`src/rtl/pt_check.sv`:
```
// Plaintext acceptance checker: scans a length-prefixed message in pt_mem and
// reports whether every message byte is printable, plus the first bad address.
module pt_check #(
  parameter logic [7:0] LO_CHAR = 8'h20,
  parameter logic [7:0] HI_CHAR = 8'h7E
) (
  input  logic       clk,
  input  logic       rst_n,
  input  logic       en,
  output logic       rdy,
  output logic [7:0] pt_addr,
  input  logic [7:0] pt_rddata,
  output logic       valid,
  output logic [7:0] bad_addr,
  output logic [1:0] state
);

  // Handshake: a scan starts on any rising edge where en=1 and rdy=1; en while
  // rdy=0 is dropped. Results are stable whenever rdy=1.
  typedef enum logic [1:0] {
    S_IDLE  = 2'd0,
    S_READ  = 2'd1,
    S_CHECK = 2'd2
  } state_t;

  state_t     cur;
  state_t     nxt;
  logic [7:0] idx;
  logic [7:0] len;
  logic       in_range;

  assign in_range = (pt_rddata >= LO_CHAR) && (pt_rddata <= HI_CHAR);

  always_ff @(posedge clk) begin
    if (!rst_n) begin
      cur <= S_IDLE;
    end else begin
      cur <= nxt;
    end
  end

  always_comb begin
    nxt = cur;
    case (cur)
      S_IDLE: begin
        if (en) begin
          nxt = S_READ;
        end
      end
      S_READ: begin
        nxt = S_CHECK;
      end
      S_CHECK: begin
        if (idx == 8'd0) begin
          nxt = (pt_rddata == 8'd0) ? S_IDLE : S_READ;
        end else if (!in_range || (idx == len)) begin
          nxt = S_IDLE;
        end else begin
          nxt = S_READ;
        end
      end
      default: begin
        nxt = S_IDLE;
      end
    endcase
  end

  always_comb begin
    rdy   = (cur == S_IDLE);
    state = cur;
  end

  // idx+1 is only taken while idx < len <= 255, so the 8-bit increment never wraps.
  always_ff @(posedge clk) begin
    if (!rst_n) begin
      pt_addr  <= 8'd0;
      valid    <= 1'b0;
      bad_addr <= 8'd0;
      idx      <= 8'd0;
      len      <= 8'd0;
    end else begin
      case (cur)
        S_IDLE: begin
          if (en) begin
            pt_addr  <= 8'd0;
            valid    <= 1'b0;
            bad_addr <= 8'd0;
            idx      <= 8'd0;
          end
        end
        S_CHECK: begin
          if (idx == 8'd0) begin
            len <= pt_rddata;
            if (pt_rddata == 8'd0) begin
              valid <= 1'b1;
            end else begin
              pt_addr <= 8'd1;
              idx     <= 8'd1;
            end
          end else if (!in_range) begin
            valid    <= 1'b0;
            bad_addr <= idx;
          end else if (idx == len) begin
            valid <= 1'b1;
          end else begin
            pt_addr <= idx + 8'd1;
            idx     <= idx + 8'd1;
          end
        end
        default: begin
        end
      endcase
    end
  end

endmodule

```
`config.mk`:
```
export PLATFORM = ihp-sg13g2
export DESIGN_NAME = pt_check
export DESIGN_NICKNAME = d
export VERILOG_FILES = /design/src/rtl/pt_check.sv
export SDC_FILE = /design/constraint.sdc
export NUM_CORES = 1
export LEC_CHECK = 0
export ABC_CLOCK_PERIOD_IN_PS = 2000
export BUFFER_PORTS_ARGS = -buffer_cell sg13g2_buf_2
export CORE_AREA = 22 22 149 89
export DETAILED_ROUTE_END_ITERATION = 7
export DIE_AREA = 0 0 171 111
export GPL_ROUTABILITY_DRIVEN = 0
export SKIP_LAST_GASP = 1
export SLEW_MARGIN = 10
export SYNTH_ARGS = -nofsm -noshare
export SYNTH_HDL_FRONTEND = slang
export SYNTH_SLANG_ARGS = --single-unit
```
`constraint.sdc`:
```
create_clock -name clk -period 2 [get_ports clk]
set_input_delay 0.3 -clock clk [delete_from_list [all_inputs] [get_ports clk]]
set_output_delay 0.3 -clock clk [all_outputs]
set_load 0.02 [all_outputs]
```
Word level (Yosys, flattened, before mapping)

Cells that the tools add are included.

Flip-flop bits (word level): 27
Bits of input ports: 11
Output and inout bits: 20
Logic and storage cells: 50

$add $sub $neg: 1
Order comparisons: 2
Equal/unequal tests: 11
Mux-type cells: 20
Reductions and logical operators: 11

Operator list:

| cell                  | number |
|---|---|
| $mux W8               | 7 |
| $pmux W8 S2           | 2 |
| $logic_not A8 Y1      | 2 |
| $ne A3 B3 Y1 const B  | 4 |
| $add A8 B1 Y8 const B | 1 |
| $eq A8 B8 Y1          | 1 |
| $ge A8 B6 Y1 const B  | 1 |
| $le A8 B7 Y1 const B  | 1 |
| $mux W1               | 8 |
| $reduce_and A4 Y1     | 2 |
| $ne A2 B2 Y1 const B  | 3 |
| $pmux W2 S3           | 1 |
| $reduce_and A5 Y1     | 1 |
| $ne A4 B4 Y1 const B  | 1 |
| $eq A2 B1 Y1 const B  | 1 |
| $eq A2 B2 Y1 const B  | 1 |
| $logic_not A2 Y1      | 1 |
| $mux W2               | 1 |
| $pmux W1 S2           | 1 |
| $reduce_and A2 Y1     | 1 |
| $reduce_bool A2 Y1    | 1 |
| $logic_and A1 B1 Y1   | 1 |
| $logic_not A1 Y1      | 1 |
| $logic_or A1 B1 Y1    | 1 |

Logic depth before layout (Yosys ltp)

Gate-level depths: netlist (run 1).

Depth in word-level cells: 7
Mapped depth: 8
Mapped depth without buffers: 6

Worst setup path before layout (run 1)

Ideal clock, no wire load.

Path type: register to register
Start: reg idx[0]
End: reg bad_addr[1]
Setup time: 0.117 ns
Arrival time: 1.077 ns
Data required time: 1.883 ns
Setup slack: 0.806 ns
Cell stages (with the launch flop): 8
Path buffers: 2
Period minus slack after synthesis: 1.194 ns
Path through: dfrbpq_1 > buf_8 > nor4_2 > nand3_1 > nand3_1 > buf_4 > mux2_1 > and2_1

Longest elaborated chain between the ends: 3

RTL lines:

| item                               | RTL line | source |
|---|---|---|
| from (decl)                        | 28       | `logic [7:0] idx;` |
| from (signal assigned)             | 107      | `idx <= idx + 8'd1;` |
| $logic_not A8 Y1                   | 92       | `if (idx == 8'd0) begin` |
| $ne A2 B2 Y1 (no source line)      | -        |  |
| $reduce_and A4 Y1 (no source line) | -        |  |
| to (signal assigned)               | 102      | `bad_addr <= idx;` |
| to (decl)                          | 14       | `output logic [7:0] bad_addr,` |

No other way between the ends.
A chain may end at the register's enable or synchronous reset.

Final worst setup path (run 1)

Start: reg idx[3]
End: reg idx[5]

Longest elaborated chain between the ends: 5
Elaborated cells on any way between the ends: 11
Classes of those cells: add/sub: 1; eq/ne: 4; mux: 4; reduce/logical: 2

RTL lines:

| item          | RTL line | source |
|---|---|---|
| $add A8 B1 Y8 | 107      |  |
| $mux W8       | 103      | `end else if (idx == len) begin` |
| $mux W8       | 100      | `end else if (!in_range) begin` |
| $mux W8       | 92       |  |
| $pmux W8 S2   | 82       | `case (cur)` |

Several ways; a longest one is shown, not always the timed one. The select of a mux whose other input is x is not followed.

==> results of run 1 <==
layer usage:
layer | vias to the layer above | GRT usage, % | wire, um
Metal2 | 536 | 8.46 | 2430
Metal4 | 0 | 0 | 33
Metal5 | - | 0 | 0
Metal3 | 7 | 7.90 | 3000
Metal1 | 686 | - | -
critical path, delay by kind of cell (launching register included):
| kind | cells | cell delay (ps) |
|---|---|---|
| buffers and inverters | 1 | 230 |
| flip-flops | 1 | 260 |
| AND/OR/NAND/NOR | 2 | 360 |
| AO/OA/AOI/OAI | 3 | 360 |
| XOR/XNOR | 1 | 130 |
worst min-delay path by stage:
stage | from | endpoint | cells past startpoint
finish | rst_n | bad_addr[0] | 2
global placement | valid | valid | 2
detailed placement | valid | valid | 2
global route | rst_n | bad_addr[0] | 2
CTS | rst_n | bad_addr[0] | 2
floorplan | valid | valid | 2
power breakdown:
part	switching, W	internal, W
Combinational	0.0000485	0.0000327
Clock	0.000112	0.0000940
Sequential	0.00000589	0.000739
flip-flops by register name, indices dropped and copies added, names as in the netlist:
signal / cells
bad_addr: 8
idx: 8
len: 8
state: 2
valid: 1
cell families after synthesis:
logic type	after synthesis
compound gates	31
xor+xnor	8
buf+inv	14
flops	27
mux	9
other cells	1
simple gates	76
through the flow:
step / instance area [um2] / hold WS [ps] / total power, W
6_report: 3260 / 275 / 0.00103
4_1_cts: 3260 / 271 / 0.00104
3_3_place_gp: 3180 / 281 / 0.000834
2_1_floorplan: 2950 / 326 / 0.000818
3_5_place_dp: 3180 / 290 / 0.000836
5_1_grt: 3260 / 264 / 0.00107
area by class of cell:
class / instances / area share [%]
inverter: 5 / 0.836
multi-input combinational: 124 / 39.3
clock inverter: 1 / 0.167
timing repair buffer: 41 / 10.8
tie: 27 / 6.02
clock buffer: 5 / 2.23
sequential: 27 / 40.6
cell usage in the layout, fill, tap and decap left out:
cell type  instances
nand3b_1           2
or2_1              6
and2_1            18
nor2_1            10
buf_1             11
nor2b_1            2
nand2_1           19
and3_1             2
nand3_1            2
inv_1              6
nor4_1             4
xor2_1             8
a21oi_1            8
nor4_2             2
a21o_1             2
tiehi             27
nand2b_1           5
o21ai_1           18
buf_4              5
buf_2             30
a221oi_1           3
dfrbpq_1          27
and4_1             2
nand4_1            1
nor3_1             1
mux2_1             9
==> summary.md, run 1 <==
| Metric | Value |
|---|---|
| Max VDD drop | `1.98 mV` |
| Syn Area/Cell | `16.6 um2` |
| Startpoint class of the critical path | `flip-flop` |
| Ys flop type | `dfrbpq_1` |
| Port buffer count | `30` |
| Top post-synthesis cells by count | `27 x dfrbpq_1, 19 x nand2_1, 18 x and2_1, 18 x o21ai_1, 10 x nor2_1` |
| Hold Fails Final Rpt | `0` |
| Placed cells | `224` |
| Via count | `1229` |
| Post-synth top area share | `48.0%` |
| CP Data Required Time | `2060 ps` |
| Tcrit/Tclk final | `72.5%` |
| Most frequent cell after synthesis | `dfrbpq_1` |
| Unrepaired setup endpoints after global routing | `no` |
| CTS buffer count | `5` |
| Placement Setup Slack | `446 ps` |
| Vias in the first global route | `1350` |
| Status | `complete, no violations` |
| Grt ovf | `0` |
| XOR/XNOR Fraction of Synth Area | `4.21%` |
| Worst min-delay path class | `primary input to flip-flop` |
| Area of the multi-input gates | `0.00128 mm2` |
| Worst Tran Pin Value | `251 ps` |
| Number of max-fanout violations in the final report | `0` |
| Avg WL per Cell | `23.7 um` |
| Antenna-violating nets left | `0` |
| Final setup viols | `0` |
| Filler cell count in the final layout | `527` |
| Number of max-cap violations | `0` |
| TritonRoute pass-1 iters | `4` |
| Post-synthesis simple-gate area fraction | `25.3%` |
| Die X-Extent | `171 um` |
| Mux cell area share after synthesis | `5.92%` |
| Synth Register Bits | `27` |
| Layout Skew | `2.40 ps` |
| DIE HEIGHT | `111 um` |
| Compound-Gate Fraction of Synth Area | `11.1%` |
| R2r setup slk | `550 ps` |
| TritonCTS clock tree | `done` |
| Clk slew on worst S/H paths | `50 ps` |
| Count of final max-slew check failures | `0` |
| DR vias/cell | `5.34` |
| Fin util | `40.0%` |
| Gate Count Post-Synth | `166` |
| Arrival @ worst endpoint | `1510 ps` |
| Taps Inserted | `0` |
| Reg-to-reg startpoint | `idx[3]` |
| Setup ws final | `549 ps` |
| Top cells by area, synth | `dfrbpq_1 48%, and2_1 5.9%, mux2_1 5.9%` |
| Largest family of logic cells by synthesized area | `simple AND/OR/NAND/NOR gates` |
| Cell taking the most area after synthesis | `dfrbpq_1` |
| Yosys warns | `1` |
| Cell mode on critical path | `o21ai_1` |
| Root buf cell | `buf_4` |
| HPWL Detailed | `4490 um` |
| Max stage delay cell, worst path | `dfrbpq_1` |
| Initial antenna violation count | `0` |
| R2R cell count | `7` |
| CP Cell Sequence | `xor2_1, nor4_1, nand2_1, a221oi_1, buf_1, o21ai_1, o21ai_1` |
| Ratio of cells with drive above 1 in the final layout | `16.1%` |
| Netlist Area Pre-Place | `0.00276 mm2` |
| Crit Path Max Fanout | `8` |
| GRT Total Usage | `4.08%` |
| First-pass GRT wire length | `8780 um` |
| Non-filler instance count after layout | `230` |
| Total negative slack | `0 ps` |
| CTS H-tree lvls | `2` |
| Crit-path max cell delay | `260 ps` |
| Final min period | `1450 ps` |
| Clock sinks | `27` |
| DR iter-0 viols | `59` |
| Clock buffer depth | `2` |
| Largest net degree at the start of global routing | `9` |
| Register area share after synthesis | `48.0%` |
| Postcts setup bufs | `0` |
| IO Pins | `31` |
| Storage cell area | `0.00132 mm2` |
| PD cells | `317 mW/mm2` |
| R2R Path End | `idx[5]` |
| Layout Nets | `242` |
| Max-slew headroom at the worst pin | `90.0%` |
| Crit path to | `idx[5]` |
| Critical path capture point type | `flip-flop` |
| Hold Buf Count CTS | `0` |
| Netlist cell types | `26` |
| Residual DRC | `0` |
| Core footprint | `0.00814 mm2` |
| Clock Latency Late Sink | `190 ps` |
| Leakage | `316 nW` |
| Ant. Diodes | `0` |
| Routed WL | `5460 um` |
| WS Path Type | `flip-flop to flip-flop` |
| Fmax | `0.689 GHz` |
| Core Rows | `17` |
| Initial Util | `33.9%` |
| Critical Path Start | `idx[3]` |
| Area growth from synthesis to layout | `18.1%` |
| # resized after CTS | `0` |
| Die Area | `0.0190 mm2` |
No activity file was read; power rests on OpenSTA's default activity.
==> run 2, diff against run 1 <==
--- a/config.mk
+++ b/config.mk
@@ -5,7 +5,7 @@
 export SDC_FILE = /design/constraint.sdc
 export NUM_CORES = 1
 export LEC_CHECK = 0
-export ABC_CLOCK_PERIOD_IN_PS = 2000
+export ABC_CLOCK_PERIOD_IN_PS = 1300
 export BUFFER_PORTS_ARGS = -buffer_cell sg13g2_buf_2
 export CORE_AREA = 22 22 149 89
 export DETAILED_ROUTE_END_ITERATION = 7
==> constraint.sdc (replaced) <==
create_clock -name clk -period 1.3 [get_ports clk]
set_input_delay 0.195 -clock clk [delete_from_list [all_inputs] [get_ports clk]]
set_output_delay 0.195 -clock clk [all_outputs]
set_load 0.02 [all_outputs]
==> run 2 against run 1 <==
Final cell count up 8.3%. Non-clock buffer count grew 19. Critical path type unchanged. Combinational power is 82% higher. Highest routed layer unchanged. Sequential share of layout area shrank 2.1 points. Die area unchanged. Power grew 57%.
==> summary.md, run 2 (synthesized netlist as in run 1, its figures left out) <==
| Metric | Value |
|---|---|
| Status | `complete, no violations` |
| Hold Fails Final Rpt | `0 (unchanged)` |
| Placement Setup Slack | `5.25 ps (-441 ps)` |
| Biggest regs | `bad_addr x8, idx x8, len x8` |
| Initial antenna violation count | `0 (unchanged)` |
| Fmax | `0.830 GHz (+20%)` |
| Final Total Pwr | `0.00162 W (+57%)` |
| Clock share of power | `20.1% (about the same)` |
| CTS buffer count | `5 (unchanged)` |
| Antenna-violating nets left | `0 (unchanged)` |
| Hold_ws | `252 ps (-23.0 ps)` |
| Total negative slack | `0 ps (unchanged)` |
| Layout Skew | `5.27 ps (+2.87 ps)` |
| Die Area | `0.0190 mm2 (unchanged)` |
| Clk slew on worst S/H paths | `50 ps (about the same)` |
| Ratio of cells with drive above 1 in the final layout | `22.1% (+6.0 points)` |
| Initial Util | `33.9% (unchanged)` |
| Area of the multi-input gates | `0.00130 mm2 (+1.1%)` |
| WS Path Type | `flip-flop to flip-flop` |
| Leakage | `303 nW (-4.1%)` |
| Avg WL per Cell | `22.7 um (-4.3%)` |
| First-pass GRT wire length | `9120 um (+3.8%)` |
| Critical path capture point type | `flip-flop` |
| Commonest non-fill, non-tap cell in the layout | `buf_2` |
| DR vias/cell | `5.17 (-3.2%)` |
| Max-slew headroom at the worst pin | `92.0% (+2.0 points)` |
| Crit Path Max Fanout | `8 (unchanged)` |
| Taps Inserted | `0 (unchanged)` |
| P_sw | `0.000268 W (+61%)` |
| TritonRoute pass-1 iters | `4 (unchanged)` |
| DR iter-0 viols | `50 (-15%)` |
| Residual DRC | `0 (unchanged)` |
| Number of max-cap violations | `0 (unchanged)` |
| Clock buffer depth | `2 (unchanged)` |
| Core footprint | `0.00814 mm2 (unchanged)` |
| Grt ovf | `0 (unchanged)` |
| Arrival @ worst endpoint | `1270 ps (-240 ps)` |
| Placed Area | `0.00336 mm2 (+5.6%)` |
| Final min period | `1200 ps (-246 ps)` |
| Die X-Extent | `171 um (unchanged)` |
| Logic pwr share | `9.1% (+1.2 points)` |
| Clock Latency Late Sink | `200 ps (about the same)` |
| GRT Total Usage | `4.24% (+0.16 points)` |
| HPWL Detailed | `4710 um (+4.8%)` |
| Design Area, Final | `0.00347 mm2 (+6.5%)` |
| Unrepaired setup endpoints after global routing | `yes` |
| Storage cell area | `0.00134 mm2 (+1.1%)` |
| Area growth from synthesis to layout | `25.8%` |
| Startpoint class of the critical path | `flip-flop` |
| Root buf cell | `buf_4` |
| Layout Nets | `261 (+7.9%)` |
| Number of max-fanout violations in the final report | `0 (unchanged)` |
| Power Internal | `0.00135 W (+56%)` |
| Count of final max-slew check failures | `0 (unchanged)` |
| Port buffer count | `30 (unchanged)` |
| Commonest cells after routing, fill and taps aside | `34 x buf_2, 27 x tiehi, 22 x buf_1` |
| CP Data Required Time | `1360 ps (-700 ps)` |
| Core Rows | `17 (unchanged)` |
| Via count | `1288 (+4.8%)` |
| IO Pins | `31 (unchanged)` |
| Filler cell count in the final layout | `532 (+0.95%)` |
| Vias in the first global route | `1453 (+7.6%)` |
| PD cells | `467 mW/mm2 (+47%)` |
| CTS H-tree lvls | `2 (unchanged)` |
| Seq pwr share | `70.8% (-1.3 points)` |
| Sw Ratio | `16.6% (+0.45 points)` |
| Tcrit/Tclk final | `92.7% (+20 points)` |
| Ant. Diodes | `0 (unchanged)` |
| Largest net degree at the start of global routing | `9 (unchanged)` |
| Clock sinks | `27 (unchanged)` |
| Routed WL | `5660 um (+3.6%)` |
| Worst Tran Pin Value | `202 ps (-49.6 ps)` |
| Max VDD drop | `9.16 mV (+360%)` |
| Worst min-delay path class | `primary input to flip-flop` |
| DIE HEIGHT | `111 um (unchanged)` |
| TritonCTS clock tree | `done` |
| Final setup viols | `0 (unchanged)` |
| Setup ws final | `95.4 ps (-454 ps)` |
run 2: worst paths after layout:
kind         startpoint       end  slack (ps)  depth (start not counted)
max              idx[6]    idx[2]         100                          7
min                  en  state[0]         250                          3
max reg2reg      idx[6]    idx[2]         100                          7
min reg2reg       valid     valid         290                          2
run 2: power by group through the flow:
| stage | combinational [W] | sequential, W | clock [W] |
|---|---|---|---|
| global route | 0.000166 | 0.00114 | 0.000366 |
| global placement | 0.000143 | 0.00116 | 0 |
| floorplan | 0.0000969 | 0.00116 | 0 |
| CTS | 0.000144 | 0.00114 | 0.000342 |
| finish | 0.000148 | 0.00115 | 0.000326 |
| detailed placement | 0.000144 | 0.00116 | 0 |
run 2: per-stage QoR:
stage                     cells  utilization [%]
after global routing        249             42.6
after global placement      243             41.2
after detailed placement    243             41.2
after floorplan             192                -
final                       249             42.6
after CTS                   249             42.2
run 2: what timing repair did:
action | 4_1_cts | 5_1_grt
gates resized for setup | 0 | 13
setup endpoints to repair | 0 | 10
setup buffers | 0 | 0
hold buffers | 0 | 0
run 2: area by class of cell:
cell class | count | share of cell area [%]
Sequential cell | 27 | 38.5
Inverter | 5 | 0.785
Multi-Input combinational cell | 124 | 37.3
Clock buffer | 5 | 2.09
Tie cell | 27 | 5.65
Timing Repair Buffer | 60 | 15.4
Clock inverter | 1 | 0.157
run 2: worst max-delay path: stages (launching register included):
cell	delay, ps
dfrbpq_2	220
xor2_1	100
nor4_1	170
nand2_1	100
a221oi_1	230
buf_8	140
o21ai_1	70
o21ai_1	50
run 2: routing by layer:
layer | wire length, um | track usage [%] | vias to the layer above
Metal1 | - | - | 724
Metal2 | 2530 | 8.34 | 555
Metal3 | 3100 | 8.55 | 9
Metal4 | 23 | 0 | 0
Metal5 | 0 | 0 | -
==> run 3, diff against run 2 <==
--- a/config.mk
+++ b/config.mk
@@ -7,10 +7,11 @@
 export LEC_CHECK = 0
 export ABC_CLOCK_PERIOD_IN_PS = 1300
 export BUFFER_PORTS_ARGS = -buffer_cell sg13g2_buf_2
-export CORE_AREA = 22 22 149 89
+export CORE_AREA = 18 18 145 85
 export DETAILED_ROUTE_END_ITERATION = 7
-export DIE_AREA = 0 0 171 111
+export DIE_AREA = 0 0 163 103
 export GPL_ROUTABILITY_DRIVEN = 0
+export RECOVER_POWER = 50
 export SKIP_LAST_GASP = 1
 export SLEW_MARGIN = 10
 export SYNTH_ARGS = -nofsm -noshare
==> run 3 against run 2 <==
Power decreased by 0.53%. Clock power decreased by 3%. Core utilization decreased by 0.29 points. Global-route usage increased by 0.51 points. Largest cell class unchanged. Setup slack got worse by 30 ps.
==> summary.md, run 3 (synthesized netlist as in run 1, its figures left out) <==
| Metric | Value |
|---|---|
| Status | `complete, no violations` |
| Metal3 Usage GRT | `9.59% (+1.0 points)` |
| Clock Latency Late Sink | `190 ps (about the same)` |
| R2R cell count | `6 (-1)` |
| Layout Skew | `3.03 ps (-2.24 ps)` |
| Sw Ratio | `16.2% (-0.36 points)` |
| Die X-Extent | `163 um (-4.7%)` |
| Residual DRC | `0 (unchanged)` |
| Clock share of power | `19.6% (-0.5 points)` |
| DIE HEIGHT | `103 um (-7.2%)` |
| Hold path cells | `2 (-1)` |
| Hold Fails Final Rpt | `0 (unchanged)` |
| Routed WL | `5650 um (-0.25%)` |
| Crit Path Max Fanout | `5 (-3)` |
| Logic pwr share | `9.2% (about the same)` |
| Grt ovf | `0 (unchanged)` |
| DR iter-0 viols | `45 (-10%)` |
| Clock buffer depth | `2 (unchanged)` |
| Leakage | `304 nW (+0.38%)` |
| PD cells | `467 mW/mm2 (+0.15%)` |
| Number of max-fanout violations in the final report | `0 (unchanged)` |
| Tcrit/Tclk final | `94.9% (+2.3 points)` |
| DR vias/cell | `5.24 (+1.3%)` |
| Worst min-delay path class | `primary input to flip-flop` |
| Taps Inserted | `0 (unchanged)` |
| Initial Util | `33.9% (unchanged)` |
| Final setup viols | `0 (unchanged)` |
| CP Data Required Time | `1380 ps (+20 ps)` |
| TritonCTS clock tree | `done` |
| Count of final max-slew check failures | `0 (unchanged)` |
| Fmax | `0.810 GHz (-2.4%)` |
| Clk slew on worst S/H paths | `50 ps (about the same)` |
| Core Rows | `17 (unchanged)` |
| Filler cell count in the final layout | `521 (-2.1%)` |
| Placed Area | `0.00332 mm2 (-1.1%)` |
| Critical path capture point type | `flip-flop` |
| Placed cells | `241 (-0.82%)` |
| WS Path Type | `flip-flop to flip-flop` |
| HPWL Detailed | `4600 um (-2.3%)` |
| Layout Nets | `263 (+0.77%)` |
| Worst Hold End | `bad_addr[0]` |
| Ant. Diodes | `0 (unchanged)` |
| Largest net degree at the start of global routing | `9 (unchanged)` |
| Final min period | `1230 ps (+29.7 ps)` |
| Non-filler instance count after layout | `251 (+0.80%)` |
| Core footprint | `0.00814 mm2 (unchanged)` |
| IO Pins | `31 (unchanged)` |
| CTS buffer count | `5 (unchanged)` |
| Seq pwr share | `71.2% (+0.4 points)` |
| TritonRoute pass-1 iters | `4 (unchanged)` |
| Final Total Pwr | `0.00161 W (-0.53%)` |
| Avg WL per Cell | `22.5 um (-1.0%)` |
| Metal4 routed WL | `84 um (+270%)` |
| Area growth from synthesis to layout | `24.9%` |
| Busiest layer in global routing | `Metal3` |
| Ratio of cells with drive above 1 in the final layout | `14.7% (-7.3 points)` |
| Number of max-cap violations | `0 (unchanged)` |
| Commonest non-fill, non-tap cell in the layout | `buf_1` |
| Max VDD drop | `4.66 mV (-49%)` |
| Commonest cells after routing, fill and taps aside | `42 x buf_1, 27 x tiehi, 20 x dfrbpq_1` |
| GR Layer Usage Metal4 | `0% (unchanged)` |
| Startpoint class of the critical path | `flip-flop` |
| Port buffer count | `30 (unchanged)` |
| Arrival @ worst endpoint | `1320 ps (+50 ps)` |
| Metal3 WL | `3140 um (+1.2%)` |
| Via count | `1315 (+2.1%)` |
| Initial antenna violation count | `0 (unchanged)` |
| First-pass GRT wire length | `9040 um (-0.87%)` |
| Antenna-violating nets left | `0 (unchanged)` |
| Root buf cell | `buf_4` |
| Unrepaired setup endpoints after global routing | `yes` |
| Max-slew headroom at the worst pin | `89.5% (-2.4 points)` |
| GRT Total Usage | `4.76% (+0.51 points)` |
| Vias in the first global route | `1449 (-0.28%)` |
| Worst Tran Pin Value | `262 ps (+60.6 ps)` |
| Hold Buf Count CTS | `0 (unchanged)` |
| DRT Metal2 WL | `2420 um (-4.4%)` |
| Die Area | `0.0168 mm2 (-12%)` |
| Total negative slack | `0 ps (unchanged)` |
| Power Internal | `0.00135 W (about the same)` |
| Design Area, Final | `0.00345 mm2 (-0.68%)` |
| Metal2 GRT Util | `9.34% (+1.0 points)` |
| Biggest regs | `bad_addr x8, idx x8, len x8` |
| R2r setup slk | `70 ps (-30 ps)` |
| Min-Delay Startpoint | `rst_n` |
| P_sw | `0.000261 W (-2.7%)` |
| R2R Path End | `bad_addr[2]` |
| Clock sinks | `27 (unchanged)` |
| CTS H-tree lvls | `2 (unchanged)` |
| Reg-to-reg startpoint | `idx[6]` |
-- run 3: cell count changes in the layout (fill, tap and decap cells not counted) --
cell	change
buf_1	+20
buf_2	-17
buf_8	-1
dfrbpq_1	+1
dfrbpq_2	-1
nor4_1	-1
nor4_2	+1
-- run 3: power by group through the flow --
| stage | clock network, W | registers, W | logic, W |
|---|---|---|---|
| 2_1_floorplan | 0 | 0.00116 | 0.0000969 |
| 3_3_place_gp | 0 | 0.00116 | 0.000134 |
| 3_5_place_dp | 0 | 0.00116 | 0.000137 |
| 4_1_cts | 0.000330 | 0.00114 | 0.000138 |
| 5_1_grt | 0.000358 | 0.00115 | 0.000167 |
| 6_report | 0.000315 | 0.00115 | 0.000149 |
-- run 3: per-layer routing --
metal / share of wire (%) / up-vias
Metal4: 1.5 / 0
Metal3: 56 / 15
Metal2: 43 / 572
Metal5: 0 / -
Metal1: - / 728
-- run 3: worst max-delay path: stages, from the launching register on --
cell,delay (ps)
dfrbpq_2,220
nor4_2,210
nand3_1,190
nand3_1,150
buf_1,110
mux2_1,170
and2_1,80
-- run 3: through the flow --
step,hold WS (ps),worst slack (ps),util (%)
after floorplan,326,106,-
after global placement,283,11.1,40.8
after detailed placement,284,-27.3,40.8
after CTS,168,9.57,41.7
after global routing,179,-42.4,42.3
final,174,65.7,42.3
-- run 3: worst max-delay path by stage --
stage,cells after the start,end,slack (ps),from
final,6,bad_addr[2],70,idx[6]
after global routing,7,idx[5],-40,idx[6]
after CTS,7,idx[6],10,idx[7]
after detailed placement,8,idx[6],-30,pt_rddata[6]
after global placement,8,bad_addr[7],10,pt_rddata[6]
after floorplan,7,bad_addr[1],110,idx[0]
-- run 3: timing repair --
item	in CTS	in global routing
resized for setup	0	15
endpoints found under the setup margin	0	14
setup buffers	0	4
-- run 3: cell type report --
type	instances	area, um2	area share [%]
clock buffer	5	72.6	2.11
clock inverter	1	5.44	0.158
inverter	5	27.2	0.790
multi-input combinational	124	1310	37.9
sequential	27	1340	38.8
tie	27	196	5.69
timing repair buffer	62	503	14.6
